[config.mk]
export PLATFORM = ihp-sg13g2
export DESIGN_NAME = l1_mmu_arbiter
export DESIGN_NICKNAME = d
export VERILOG_FILES = /design/src/rtl/l1_mmu_arbiter.sv
export SDC_FILE = /design/constraint.sdc
export NUM_CORES = 1
export LEC_CHECK = 0
export BUFFER_PORTS_ARGS = -buffer_cell sg13g2_buf_2
export CAP_MARGIN = 10
export CORE_AREA = 20 20 448 451
export DETAILED_ROUTE_END_ITERATION = 12
export DIE_AREA = 0 0 468 471
export RECOVER_POWER = 25
export SYNTH_ARGS = -nofsm -noshare
export SYNTH_HDL_FRONTEND = slang
export SYNTH_SLANG_ARGS = --single-unit
export TNS_END_PERCENT = 100
[constraint.sdc]
create_clock -name sys_clk -period 1.26 [get_ports sys_clk]
set_input_delay 0.252 -clock sys_clk [delete_from_list [all_inputs] [get_ports sys_clk]]
set_output_delay 0.252 -clock sys_clk [all_outputs]
set_load 0.01 [all_outputs]
[src/rtl/l1_mmu_arbiter.sv]
// l1_mmu_arbiter: shares the single MMU request port between the L1 I-cache
// and the L1 D-cache. One requester is granted at a time, its request is
// forwarded unchanged, and mmu_done is steered back only to the granted cache.
// A one-cycle RELEASE state after every completion guarantees the MMU sees
// its request deassert between transactions. A sticky watchdog flags grants
// that wait too long for mmu_done without aborting them.
module l1_mmu_arbiter #(
    parameter int RR_ENABLE = 1,
    parameter int TIMEOUT   = 4096,
    parameter int TO_W      = 16
) (
    input  logic         sys_clk,
    input  logic         rst,
    input  logic         ic_req_read,
    input  logic [31:0]  ic_req_addr,
    output logic         ic_done,
    output logic [255:0] ic_read_data,
    input  logic         dc_req_read,
    input  logic         dc_req_write,
    input  logic [31:0]  dc_req_addr,
    input  logic [255:0] dc_write_data,
    output logic         dc_done,
    output logic [255:0] dc_read_data,
    output logic         mmu_req_read,
    output logic         mmu_req_write,
    output logic [31:0]  mmu_req_addr,
    output logic [255:0] mmu_write_data,
    input  logic         mmu_done,
    input  logic [255:0] mmu_read_data,
    output logic         grant_d,
    output logic         err_timeout
);

    typedef enum logic [1:0] {
        ST_IDLE    = 2'd0,
        ST_GRANT_I = 2'd1,
        ST_GRANT_D = 2'd2,
        ST_RELEASE = 2'd3
    } state_t;

    // Encoding of the most recently granted requester.
    localparam logic SEL_I = 1'b0;
    localparam logic SEL_D = 1'b1;

    localparam logic [TO_W-1:0] TIMEOUT_C = TO_W'(TIMEOUT);
    localparam logic [TO_W-1:0] CNT_ONE   = TO_W'(1);
    localparam logic            WD_EN     = (TIMEOUT != 0);
    localparam logic            RR_ON     = (RR_ENABLE != 0);

    state_t          state_q, state_d;
    logic            last_q, last_d;
    logic [TO_W-1:0] cnt_q, cnt_d;
    logic            err_q, err_d;

    logic ireq_s;
    logic dreq_s;
    logic in_grant_s;

    assign ireq_s     = ic_req_read;
    assign dreq_s     = dc_req_read | dc_req_write;
    assign in_grant_s = (state_q == ST_GRANT_I) || (state_q == ST_GRANT_D);

    // Next-state, arbitration and watchdog computation.
    always_comb begin
        state_d = state_q;
        last_d  = last_q;
        cnt_d   = cnt_q;
        err_d   = err_q;
        case (state_q)
            ST_IDLE: begin
                if (ireq_s && dreq_s) begin
                    // On a tie, round-robin serves whoever was not served last;
                    // fixed priority always favours the D-cache.
                    if (RR_ON && (last_q == SEL_D)) begin
                        state_d = ST_GRANT_I;
                        last_d  = SEL_I;
                    end else begin
                        state_d = ST_GRANT_D;
                        last_d  = SEL_D;
                    end
                    cnt_d = '0;
                end else if (ireq_s) begin
                    state_d = ST_GRANT_I;
                    last_d  = SEL_I;
                    cnt_d   = '0;
                end else if (dreq_s) begin
                    state_d = ST_GRANT_D;
                    last_d  = SEL_D;
                    cnt_d   = '0;
                end else begin
                    state_d = ST_IDLE;
                end
            end
            ST_GRANT_I, ST_GRANT_D: begin
                if (mmu_done) begin
                    state_d = ST_RELEASE;
                end else if (WD_EN && (cnt_q != TIMEOUT_C)) begin
                    cnt_d = cnt_q + CNT_ONE;
                end else begin
                    cnt_d = cnt_q;
                end
            end
            ST_RELEASE: begin
                state_d = ST_IDLE;
            end
            default: begin
                state_d = ST_IDLE;
            end
        endcase
        // The flag is sticky: only reset clears it.
        if (WD_EN && in_grant_s && (cnt_d == TIMEOUT_C)) begin
            err_d = 1'b1;
        end else begin
            err_d = err_q;
        end
    end

    // Forward the granted requester to the MMU and steer mmu_done back to it.
    always_comb begin
        mmu_req_read   = 1'b0;
        mmu_req_write  = 1'b0;
        mmu_req_addr   = 32'h0000_0000;
        mmu_write_data = 256'd0;
        ic_done        = 1'b0;
        dc_done        = 1'b0;
        if (!rst) begin
            case (state_q)
                ST_GRANT_I: begin
                    mmu_req_read = ic_req_read;
                    mmu_req_addr = ic_req_addr;
                    ic_done      = mmu_done;
                end
                ST_GRANT_D: begin
                    mmu_req_read   = dc_req_read;
                    mmu_req_write  = dc_req_write;
                    mmu_req_addr   = dc_req_addr;
                    mmu_write_data = dc_write_data;
                    dc_done        = mmu_done;
                end
                default: begin
                    mmu_req_read = 1'b0;
                    ic_done      = 1'b0;
                    dc_done      = 1'b0;
                end
            endcase
        end else begin
            mmu_req_read  = 1'b0;
            mmu_req_write = 1'b0;
            ic_done       = 1'b0;
            dc_done       = 1'b0;
        end
    end

    // State, last-granted, watchdog counter and error flag registers.
    always_ff @(posedge sys_clk or posedge rst) begin
        if (rst) begin
            state_q <= ST_IDLE;
            last_q  <= SEL_I;
            cnt_q   <= '0;
            err_q   <= 1'b0;
        end else begin
            state_q <= state_d;
            last_q  <= last_d;
            cnt_q   <= cnt_d;
            err_q   <= err_d;
        end
    end

    assign grant_d      = (state_q == ST_GRANT_D);
    assign err_timeout  = err_q;
    assign ic_read_data = mmu_read_data;
    assign dc_read_data = mmu_read_data;

endmodule

# == Word level (Yosys, flattened, before mapping) ==
# Index checks and enable logic that the tools add are counted.
# totals
inputBits,582
wordCells,47
reg_bits,20
# op_classes
eq_ne,6
muxes,28
bitwise,1
reduce_logical,7
n_addsub,1
# op_table
cell,count
256-bit 2-to-1 mux,2
16-bit 2-to-1 mux,5
32-bit one-hot mux with 2 select lines,1
32-bit 2-to-1 mux,1
16-bit one-hot mux with 2 select lines,1
16-bit by 1-bit adder with 16-bit output (second input constant),1
16-bit by 13-bit == test with 1-bit output (second input constant),1
16-bit by 13-bit != test with 1-bit output (second input constant),1
1-bit 2-to-1 mux,11
2-bit 2-to-1 mux,5
2-bit one-hot mux with 3 select lines,1
2-bit == test (second input constant),2
3-bit nonzero test,1
2-bit by 1-bit == test with 1-bit output (second input constant),1
1-bit logical AND,2
2-bit zero test,1
2-bit != test (second input constant),1
1-bit one-hot mux with 2 select lines,1
2-bit AND reduction,1
2-bit OR reduction,1
1-bit logical OR,1
1-bit bitwise OR,1

# == Longest topological paths before layout ==
# Gate-level depths: netlist (run 1).
# logic_depth
ltp_word,7
mapped_depth,9
ltp_nobuf,6

# == Worst setup path after synthesis (run 1) ==
# OpenSTA, ideal clock, no wires.
# synth_timing
kind,register to register
from,reg state_q[0]
to,"reg err_q, in the netlist err_timeout"
setup_ns,0.129
path_slack_ns,-0.084
path_stages_with_launch,9
required_time_ns,1.131
period_less_slack_ns,1.344
arrival_ns,1.215
path_cell_list,dfrbpq_1 buf_16 xor2_1 and4_1 buf_1 mux2_1 a221oi_1 nand4_1 o21ai_1
# synth_between
elab_chain_len,5
# synth_rtl
item,line_no,source
from (decl),50,"state_t state_q, state_d;"
from (signal assigned),162,state_q <= state_d;
2-bit == test / 2-bit by 1-bit == test with 1-bit output (equally long branches),"61, 69",
2-bit OR reduction,69,case (state_q)
16-bit one-hot mux with 2 select lines,69,
16-bit by 13-bit == test with 1-bit output,111,if (WD_EN && in_grant_s && (cnt_d == TIMEOUT_C)) begin
1-bit logical AND (*),111,
to (signal assigned),165,err_q <= err_d;
to (decl),53,"logic err_q, err_d;"
# Every way passes the cells marked *; elsewhere a longest branch is shown, timed or not.
# A chain may end at the register's enable or synchronous reset.

# == Worst setup path after layout (run 1) ==
# layout_timing
from,reg state_q[1]
to,out mmu_write_data[169]
# layout_between
elab_chain_len,3
# layout_rtl
item,line_no,source
2-bit == test,127,case (state_q)
256-bit 2-to-1 mux,127,
256-bit 2-to-1 mux,126,if (!rst) begin
to (decl),27,"output logic [255:0] mmu_write_data,"
# No other way between the ends.

==> results of run 1 <==
## layout make-up
type / count / area (um^2) / area share
clock buffers: 8 / 249 / 0.0171
inverters: 49 / 272 / 0.0188
multi-input cells: 414 / 4090 / 0.282
flip-flops and latches: 20 / 983 / 0.0678
diodes: 1 / 5.44 / 0.000376
repair buffers: 772 / 8900 / 0.614
## how the worst min path moves through the flow
stage	depth (start not counted)	start	to	slack [ns]
global placement	2	err_timeout$_DFFE_PP0P_	err_timeout$_DFFE_PP0P_	0.28
global route	2	err_timeout$_DFFE_PP0P_	err_timeout$_DFFE_PP0P_	0.30
detailed placement	2	err_timeout$_DFFE_PP0P_	err_timeout$_DFFE_PP0P_	0.28
CTS	2	err_timeout$_DFFE_PP0P_	err_timeout$_DFFE_PP0P_	0.29
floorplan	2	err_timeout$_DFFE_PP0P_	err_timeout$_DFFE_PP0P_	0.28
finish	2	err_timeout$_DFFE_PP0P_	err_timeout$_DFFE_PP0P_	0.29
## cells in the mapped netlist (6+ instances only)
cell      count  area share
buf_2        15       0.014
and2_1      264        0.26
dfrbpq_1     20        0.10
buf_1       538        0.42
nand2_1      12      0.0093
o21ai_1      17       0.016
a22oi_1      33       0.038
and3_1        6      0.0081
inv_1        49       0.028
nand3_1       7      0.0068
nor2_1       13       0.010
a21oi_1      11       0.011
nor3_1        7      0.0068
## power breakdown
group	internal [uW]	total, uW	switching, uW
registers	993	1050	57.1
logic	3580	6830	3250
clock network	604	832	218
total	5180	8710	3520
## critical path, cell delays in order (launching register included)
cell      delay (ns)
dfrbpq_2        0.20
inv_2           0.04
nor3_2          0.10
buf_8           0.12
buf_4           0.13
buf_4           0.13
buf_4           0.12
and2_1          0.11
buf_2           0.09
## registers in the layout, indices dropped and copies added, names as in the netlist
register,count
last_q,1
cnt_q,16
state_q,2
err_timeout,1
## layer usage
| layer | global-route usage | vias to the layer above | wire length, um |
|---|---|---|---|
| Metal1 | - | 3165 | - |
| Metal4 | 0.0217 | 124 | 10500 |
| Metal5 | 0.00944 | - | 4850 |
| Metal3 | 0.180 | 536 | 88400 |
| Metal2 | 0.168 | 4105 | 64800 |
## per-stage QoR
step	hold WS, ns	std cells	cell area, um^2	setup TNS [ns]	power, uW
3_5_place_dp	0.279	1231	12300	-69.74	6340
5_1_grt	0.304	1263	14500	-65.44	9130
2_1_floorplan	0.284	1043	9420	-0.0198	3700
4_1_cts	0.287	1251	14000	-49.85	8190
6_report	0.287	1264	14500	-28.55	8710
3_3_place_gp	0.276	1230	12300	-65.04	6310
## what timing repair did
item	in CTS	in global routing
setup buffers	12	16
pin swaps	61	35
resized for setup	187	55
endpoints found under the hold margin	0	0
endpoints found under the setup margin	294	305
hold buffers	0	0
cloned	0	0
## cell usage in the layout, fill, tap and decap left out, drive strengths merged, types with 3 or more instances in the layout
cell type | synthesis | routed
nand2b | 3 | 3
a21o | 5 | 5
dfrbpq | 20 | 20
a22oi | 33 | 33
nor4 | 5 | 5
mux2 | 4 | 4
nor3 | 7 | 7
nor2 | 14 | 14
a221oi | 5 | 5
buf | 560 | 780
or2 | 4 | 4
inv | 49 | 49
and4 | 5 | 5
nand4 | 5 | 5
a21oi | 11 | 11
nand3 | 7 | 7
nand2 | 12 | 12
o21ai | 17 | 17
and2 | 264 | 264
and3 | 6 | 6
## logic make-up after synthesis
kind of cell,count (synthesis),synth area share
AOI/OAI and AO/OA,71,0.0797
muxes,4,0.00773
buffers and inverters,609,0.474
xor gates and xnor gates,3,0.00464
and+or+nand+nor,336,0.330
DFF,20,0.104
==> flow_metrics.env, run 1 <==
export IMPL_crit_arrival_ns=1.18
export IMPL_startpoint="state_q[1]$_DFFE_PP0P_"
export IMPL_rows=113
export IMPL_fin_crit_ns=1.43
export IMPL_clk_latency_ns=0.14
export IMPL_grt_start_max_net_pins=9
export IMPL_ys_ff_latch=20
export IMPL_io_buffer_count=619
export IMPL_synth_flop_cell="dfrbpq_1"
export IMPL_io_pins=1388
export IMPL_initial_core_util=0.0514
export IMPL_floorplan_core_area_um2=183000
export IMPL_ff2ff_setup_slack_ns=-0.14
export IMPL_setup_viol=283
export IMPL_yosysWarnings=1
export IMPL_synth_nets=1625
export IMPL_fin_nets=1844
export IMPL_area_growth_pct=54.4
export IMPL_firstDrtPassIters=5
export IMPL_grt_total_usage=0.0951
export IMPL_status="finished with violations"
export IMPL_rsz0062_at_grt="true"
export IMPL_worst_slew_pin_transition_ns=0.268
export IMPL_cts_buffers=5
export IMPL_hold_path_class="flip-flop to flip-flop"
export IMPL_synth_cells=1043
export IMPL_ir_drop_uv=16900
export IMPL_netlist_area_um2=9390
export IMPL_synth_cell_type_count=31
export IMPL_cp_required_ns=1.01
export IMPL_antenna_found_initial=19
export IMPL_avgSynthCellArea_um2=9.00
export IMPL_cts_tree="done"
export IMPL_die_w_um=468
export IMPL_period_share=1.13
export IMPL_synth_yosys_seq_area_share=0.104
export IMPL_avgViaCountPerCell=6.27
export IMPL_start_kind="flip-flop"
export IMPL_clockRootBuffer="buf_16"
export IMPL_fin_util=0.0793
export IMPL_worstReg2RegStart="state_q[0]$_DFFE_PP0P_"
export IMPL_criticalPathCategory="flip-flop to primary output"
export IMPL_n_fill_cell=14011
export IMPL_leakage_uw=10.6
export IMPL_post_dp_hpwl_um=162000
export IMPL_n_tap_cell=0
export IMPL_clk_pin_slew_worst_paths_ns=0.02
export IMPL_ant_nets=0
export IMPL_finClkSkew_ns=0.00120
export IMPL_clock_path_buffers=2
export IMPL_worstRegToRegCells=11
export IMPL_drt_total_wl_um=169000
export IMPL_first_global_vias=8109
export IMPL_maxCapViolCount=0
export IMPL_fmax_ghz=0.700
export IMPL_dp_slack_ns=-0.403
export IMPL_drv_fanout=0
export IMPL_final_layout_size_suffix_gt1_frac=0.596
export IMPL_die_h_um=471
export IMPL_vias=7930
export IMPL_drcViolationCount=0
export IMPL_grt_first_pass_wirelength_um=190000
export IMPL_htree_num_levels=2
export IMPL_slew_headroom=0.893
export IMPL_drtIter0Drc=738
export IMPL_wl_per_cell_um=133
export IMPL_crit_path_end_kind="primary output"
export IMPL_setup_ws_ns=-0.168
export IMPL_rr_endpoint="err_timeout$_DFFE_PP0P_"
export IMPL_gr_total_overflow=0
export IMPL_clock_sinks=20
export IMPL_critPathCapture="mmu_write_data[169]"
export IMPL_slew_violations=0
export IMPL_finalHoldViolations=0
export IMPL_powerDensity_nw_per_um2=601
export IMPL_cp_max_fo=8
export IMPL_globalplace_congestion=0.820
export IMPL_dieArea_um2=220000
export IMPL_violations="setup timing"
(Power assumes the default switching activity.)
==> inputs of run 2 (changes only) <==
==> constraint.sdc (replaced) <==
create_clock -name sys_clk -period 1.18 [get_ports sys_clk]
set_input_delay 0.236 -clock sys_clk [delete_from_list [all_inputs] [get_ports sys_clk]]
set_output_delay 0.236 -clock sys_clk [all_outputs]
set_load 0.01 [all_outputs]
==> flow_metrics.env, run 2 (synthesis gave the netlist of run 1 again) <==
export IMPL_fin_nets=1869
export IMPL_clock_sinks=20
export IMPL_clockRootBuffer="buf_16"
export IMPL_slew_violations=0
export IMPL_fmax_ghz=0.735
export IMPL_globalplace_congestion=0.774
export IMPL_io_pins=1388
export IMPL_largest_reg_flops=16
export IMPL_worst_slew_pin_transition_ns=0.201
export IMPL_leakage_uw=10.6
export IMPL_start_kind="flip-flop"
export IMPL_htree_num_levels=2
export IMPL_finalHoldViolations=0
export IMPL_io_buffer_count=619
export IMPL_tns_ns=-29.18
export IMPL_n_tap_cell=0
export IMPL_violations="setup timing"
export IMPL_finalPower_uw=10000
export IMPL_rows=113
export IMPL_regMostFlops="cnt_q"
export IMPL_final_cell_mix="buf_2 (566), and2_1 (229), buf_8 (102)"
export IMPL_die_h_um=471
export IMPL_critPathCapture="mmu_write_data[239]"
export IMPL_clk_pin_slew_worst_paths_ns=0.02
export IMPL_cts_buffers=5
export IMPL_area_growth_pct=65.4
export IMPL_rr_endpoint="err_timeout$_DFFE_PP0P_"
export IMPL_drtIter0Drc=616
export IMPL_startpoint="state_q[0]$_DFFE_PP0P_"
export IMPL_die_w_um=468
export IMPL_wl_metal3_um=89500
export IMPL_maxCapViolCount=0
export IMPL_period_share=1.15
export IMPL_clk_latency_ns=0.14
export IMPL_grt_total_usage=0.0949
export IMPL_initial_core_util=0.0514
export IMPL_criticalPathCategory="flip-flop to primary output"
export IMPL_ant_nets=0
export IMPL_antenna_found_initial=37
export IMPL_dieArea_um2=220000
export IMPL_hold_path_class="flip-flop to flip-flop"
export IMPL_post_dp_hpwl_um=162000
export IMPL_avgViaCountPerCell=6.29
export IMPL_crit_arrival_ns=1.12
export IMPL_drv_fanout=0
export IMPL_final_cell_area_um2=15500
export IMPL_drcViolationCount=0
export IMPL_ir_drop_uv=12000
export IMPL_wl_metal4_um=10800
export IMPL_grt_first_pass_wirelength_um=189000
export IMPL_clock_path_buffers=2
export IMPL_crit_path_end_kind="primary output"
export IMPL_ff2ff_setup_slack_ns=-0.18
export IMPL_hold_buffers=0
export IMPL_final_layout_size_suffix_gt1_frac=0.599
export IMPL_layout_commonest_cell="buf_2"
export IMPL_drt_total_wl_um=168000
export IMPL_antenna_cells=0
export IMPL_rsz0062_at_grt="true"
export IMPL_cts_tree="done"
export IMPL_gr_total_overflow=0
export IMPL_grt_start_max_net_pins=9
export IMPL_firstDrtPassIters=4
export IMPL_floorplan_core_area_um2=183000
export IMPL_placed_area_um2=12500
export IMPL_worstRegToRegCells=7
export IMPL_cp_max_fo=8
export IMPL_setup_ws_ns=-0.180
export IMPL_fin_crit_ns=1.36
export IMPL_status="finished with violations"
export IMPL_first_global_vias=8035
export IMPL_wirelength_metal2_um=63500
export IMPL_setup_viol=295
export IMPL_powerDensity_nw_per_um2=647
export IMPL_worstReg2RegStart="state_q[0]$_DFFE_PP0P_"
export IMPL_slew_headroom=0.920
export IMPL_vias=8106
export IMPL_fin_util=0.0850
export IMPL_wl_per_cell_um=131
export IMPL_reg_top3="cnt_q x16, state_q x2"
export IMPL_cp_required_ns=0.94
export IMPL_finClkSkew_ns=0.00254
## run 2: cell count changes in the layout (fill, tap and decap cells not counted), moves of 3 or more
cell,delta
buf_1,+12
and2_2,+4
buf_8,+18
buf_2,-18
and2_1,-4
buf_4,-3
buf_16,+16
## run 2: area by class of cell
class                   instances  area (um^2)
repair buffers                797         9930
clock buffers                   8          249
flip-flops and latches         20          983
fillers                     13935       167000
multi-input cells             414         4100
inverters                      49          274
## run 2: per-layer routing
layer	track usage	vias to the layer above	part of all wire
Metal4	0.0220	133	0.064
Metal2	0.165	4213	0.38
Metal3	0.183	546	0.53
Metal1	-	3214	-
Metal5	0.00865	-	0.027
## run 2: stage by stage
step | instances | hold slack [ns] | setup WS [ns]
2_1_floorplan | 1043 | 0.284 | -0.0998
3_3_place_gp | 1249 | 0.273 | -0.297
3_5_place_dp | 1250 | 0.276 | -0.406
4_1_cts | 1271 | 0.283 | -0.232
5_1_grt | 1288 | 0.296 | -0.283
6_report | 1288 | 0.278 | -0.180
## run 2: repair_timing
action | CTS | global route
setup buffers | 16 | 24
endpoints found under the setup margin | 299 | 304
pin swaps | 108 | 33
hold endpoints to repair | 0 | 0
resized for setup | 240 | 58
## run 2: power by group
group	switching [uW]	total [uW]	internal, uW
registers	57.7	1120	1060
logic	3560	8050	4490
clock network	230	885	645
total	3840	10000	6200
## run 2: worst min path at each step
stage	start	to	slack, ns	cells after the start
finish	err_timeout$_DFFE_PP0P_	err_timeout$_DFFE_PP0P_	0.28	2
global route	err_timeout$_DFFE_PP0P_	err_timeout$_DFFE_PP0P_	0.30	2
CTS	err_timeout$_DFFE_PP0P_	err_timeout$_DFFE_PP0P_	0.28	2
detailed placement	err_timeout$_DFFE_PP0P_	err_timeout$_DFFE_PP0P_	0.28	2
global placement	err_timeout$_DFFE_PP0P_	err_timeout$_DFFE_PP0P_	0.27	2
floorplan	err_timeout$_DFFE_PP0P_	err_timeout$_DFFE_PP0P_	0.28	2
## run 2: worst max-delay path: stages (launching register included)
cell and delay (ns):
dfrbpq_2 0.20, nor3_2 0.15, buf_8 0.14, buf_2 0.09, buf_8 0.07, buf_16 0.07, buf_8 0.07, and2_2 0.11
buf_8 0.08
==> inputs of run 3 (changes only) <==
--- a/config.mk
+++ b/config.mk
@@ -5,11 +5,13 @@
 export SDC_FILE = /design/constraint.sdc
 export NUM_CORES = 1
 export LEC_CHECK = 0
+export ABC_AREA = 1
 export BUFFER_PORTS_ARGS = -buffer_cell sg13g2_buf_2
 export CAP_MARGIN = 10
-export CORE_AREA = 20 20 448 451
+export CORE_AREA = 20 20 452 455
+export CTS_CLUSTER_DIAMETER = 80
 export DETAILED_ROUTE_END_ITERATION = 12
-export DIE_AREA = 0 0 468 471
+export DIE_AREA = 0 0 472 475
 export RECOVER_POWER = 25
 export SYNTH_ARGS = -nofsm -noshare
 export SYNTH_HDL_FRONTEND = slang
==> flow_metrics.env, run 3 <==
export IMPL_slew_violations=0
export IMPL_synth_area_leader_cell="buf_1"
export IMPL_final_cell_mix="buf_2 (573), nor2b_2 (170), nor2b_1 (95), buf_8 (95), buf_1 (80)"
export IMPL_synth_common_cells="buf_1 (549), nor2b_1 (263), nor2_1 (61)"
export IMPL_swShare=0.413
export IMPL_clockRootBuffer="buf_16"
export IMPL_grt_start_max_net_pins=9
export IMPL_synth_simple_area_share=0.389
export IMPL_synth_compound_gate_area_share=0.0566
export IMPL_synth_nets=1679
export IMPL_synth_cells=1097
export IMPL_setup_viol=288
export IMPL_clock_sinks=20
export IMPL_crit_path_end_kind="flip-flop"
export IMPL_clk_latency_ns=0.14
export IMPL_first_global_vias=8429
export IMPL_leakage_uw=10.7
export IMPL_ant_nets=0
export IMPL_firstDrtPassIters=5
export IMPL_grt_total_usage=0.0976
export IMPL_start_kind="flip-flop"
export IMPL_crit_arrival_ns=1.44
export IMPL_synth_comb_area_leader="buffers and inverters"
export IMPL_io_buffer_count=619
export IMPL_layout_commonest_cell="buf_2"
export IMPL_synth_yosys_seq_area_share=0.102
export IMPL_synth_xor_area_frac=0.00152
export IMPL_final_cell_area_um2=15900
export IMPL_p_int_uw=5490
export IMPL_regMostFlops="cnt_q"
export IMPL_initial_core_util=0.0515
export IMPL_clk_pin_slew_worst_paths_ns=0.02
export IMPL_status="finished with violations"
export IMPL_setup_ws_ns=-0.235
export IMPL_synth_flop_cell="dfrbpq_1"
export IMPL_floorplan_core_area_um2=186000
export IMPL_cts_tree="done"
export IMPL_p_switching_uw=3880
export IMPL_period_share=1.20
export IMPL_cpPeakStageDelay_ns=0.19
export IMPL_worst_slew_pin_transition_ns=0.234
export IMPL_crit_slowest_cell="dfrbpq_2"
export IMPL_synth_most_common_cell="buf_1"
export IMPL_comb_power_share=0.792
export IMPL_area_growth_pct=66.1
export IMPL_whs_ns=0.296
export IMPL_drcViolationCount=0
export IMPL_cts_buffers=5
export IMPL_ys_ff_latch=20
export IMPL_violations="setup timing"
export IMPL_cp_required_ns=1.21
export IMPL_drt_total_wl_um=177000
export IMPL_yosysTopAreaCellShare=0.416
export IMPL_die_w_um=472
export IMPL_final_layout_size_suffix_gt1_frac=0.710
export IMPL_synth_cell_type_count=24
export IMPL_n_fill_cell=14247
export IMPL_vias=8364
export IMPL_avgViaCountPerCell=6.26
export IMPL_slew_headroom=0.907
export IMPL_htree_num_levels=2
export IMPL_synth_mux_area_frac=0
export IMPL_grt_first_pass_wirelength_um=195000
export IMPL_hold_path_class="flip-flop to flip-flop"
export IMPL_seq_area_um2=985
export IMPL_finClkSkew_ns=0.00160
export IMPL_rows=114
export IMPL_powerDensity_nw_per_um2=590
export IMPL_gr_total_overflow=0
export IMPL_fin_crit_ns=1.42
export IMPL_path_common_cell="nand2_2"
export IMPL_cp_max_fo=6
export IMPL_yosysWarnings=1
export IMPL_die_h_um=475
export IMPL_finalHoldViolations=0
export IMPL_ir_drop_uv=13700
export IMPL_dieArea_um2=224000
export IMPL_reg_top3="cnt_q x16, state_q x2"
export IMPL_p_clk_frac=0.091
export IMPL_synthTopCellsByArea="buf_1 (42%), nor2b_1 (25%), dfrbpq_1 (10%)"
export IMPL_power_frac_seq=0.117
export IMPL_drtIter0Drc=665
export IMPL_hold_buffers=0
export IMPL_avgSynthCellArea_um2=8.72
export IMPL_post_dp_hpwl_um=169000
export IMPL_placed_area_um2=12400
export IMPL_rsz0062_at_grt="true"
export IMPL_netlist_area_um2=9570
export IMPL_globalplace_congestion=0.740
export IMPL_criticalPathCategory="flip-flop to flip-flop"
export IMPL_largest_reg_flops=16
export IMPL_wl_per_cell_um=132
export IMPL_fmax_ghz=0.707
export IMPL_io_pins=1388
export IMPL_clock_path_buffers=2
export IMPL_antenna_found_initial=63
export IMPL_path_cells="inv_4, nor2_2, buf_2, buf_8, inv_4, nand2_2, buf_2, nand2_2, nand2b_1, a21oi_2, nand2_2, nor2_2, nand3_1, nor2_2, nand2_2, nand2_2"
export IMPL_n_tap_cell=0
export IMPL_fin_nets=1919
export IMPL_multiInputGateArea_um2=5020
export IMPL_maxCapViolCount=0
export IMPL_drv_fanout=0
## run 3: changes by cell type after synthesis, sizes merged, moves of 5 or more
cell / change
and2: -263
nor2b: +263
nor2: +61
nand2: +50
o21ai: -11
inv: -10
nand3: +7
and3: -6
a221oi: -5
and4: -5
nand4: -5
nor4: -5
## run 3: per-layer routing
layer / wire [um] / GRT usage / vias up
Metal1: - / - / 3317
Metal2: 64000 / 0.160 / 4199
Metal3: 99600 / 0.202 / 638
Metal4: 7350 / 0.0138 / 210
Metal5: 5610 / 0.00921 / -
## run 3: critical path: cells and delay by family, from the launching register on
kind	cells	cell delay, ns
flip-flops	1	0.19
AND/OR/NAND/NOR	10	0.68
buffers and inverters	5	0.34
AO/OA/AOI/OAI	1	0.09
## run 3: per-stage QoR
stage	instances	power [uW]	setup TNS [ns]	setup slack, ns	utilization
finish	1336	9380	-26.88	-0.235	0.0855
global placement	1297	6160	-35.30	-0.266	0.0665
CTS	1326	8790	-47.29	-0.237	0.0811
global route	1336	9810	-55.86	-0.301	0.0855
detailed placement	1297	6200	-33.57	-0.261	0.0665
floorplan	1097	3770	0	0.0124	-
## run 3: path summary, 6_finish.rpt
kind,slack [ns],from,to,cells past startpoint
min,0.30,err_timeout$_DFFE_PP0P_,err_timeout$_DFFE_PP0P_,2
min reg2reg,0.30,err_timeout$_DFFE_PP0P_,err_timeout$_DFFE_PP0P_,2
max in group asynchronous,0.29,rst,err_timeout$_DFFE_PP0P_,4
max reg2reg,-0.24,state_q[1]$_DFFE_PP0P_,err_timeout$_DFFE_PP0P_,16
max,-0.24,state_q[1]$_DFFE_PP0P_,err_timeout$_DFFE_PP0P_,16
min in group asynchronous,0.60,rst,state_q[1]$_DFFE_PP0P_,3
## run 3: logic make-up (layout without fill, tap and decap cells)
kind of cell	count (synthesis)	in the layout
buf+inv	595	833
other cells	0	1
simple gates	429	429
compound gates	52	52
flops	20	20
xor+xnor	1	1
## run 3: timing repair
action / 4_1_cts / 5_1_grt
endpoints found under the hold margin: 0 / 0
setup endpoints to repair: 295 / 306
cloned: 0 / 0
pin swaps: 21 / 26
gates resized for setup: 346 / 130
setup buffers: 26 / 18
## run 3: power by group through the flow
| stage | Clock, uW | Sequential (uW) | Combinational (uW) |
|---|---|---|---|
| after floorplan | 0 | 1110 | 2670 |
| after global placement | 0 | 1090 | 5070 |
| after detailed placement | 0 | 1100 | 5110 |
| after CTS | 844 | 1100 | 6850 |
| after global routing | 874 | 1100 | 7830 |
| final | 857 | 1100 | 7430 |
## run 3: layout make-up
type / count / share of cell area
diodes: 1 / 0.000342
clock buffers: 5 / 0.0143
inverters: 39 / 0.0152
multi-input cells: 482 / 0.316
flip-flops and latches: 20 / 0.0620
repair buffers: 789 / 0.592
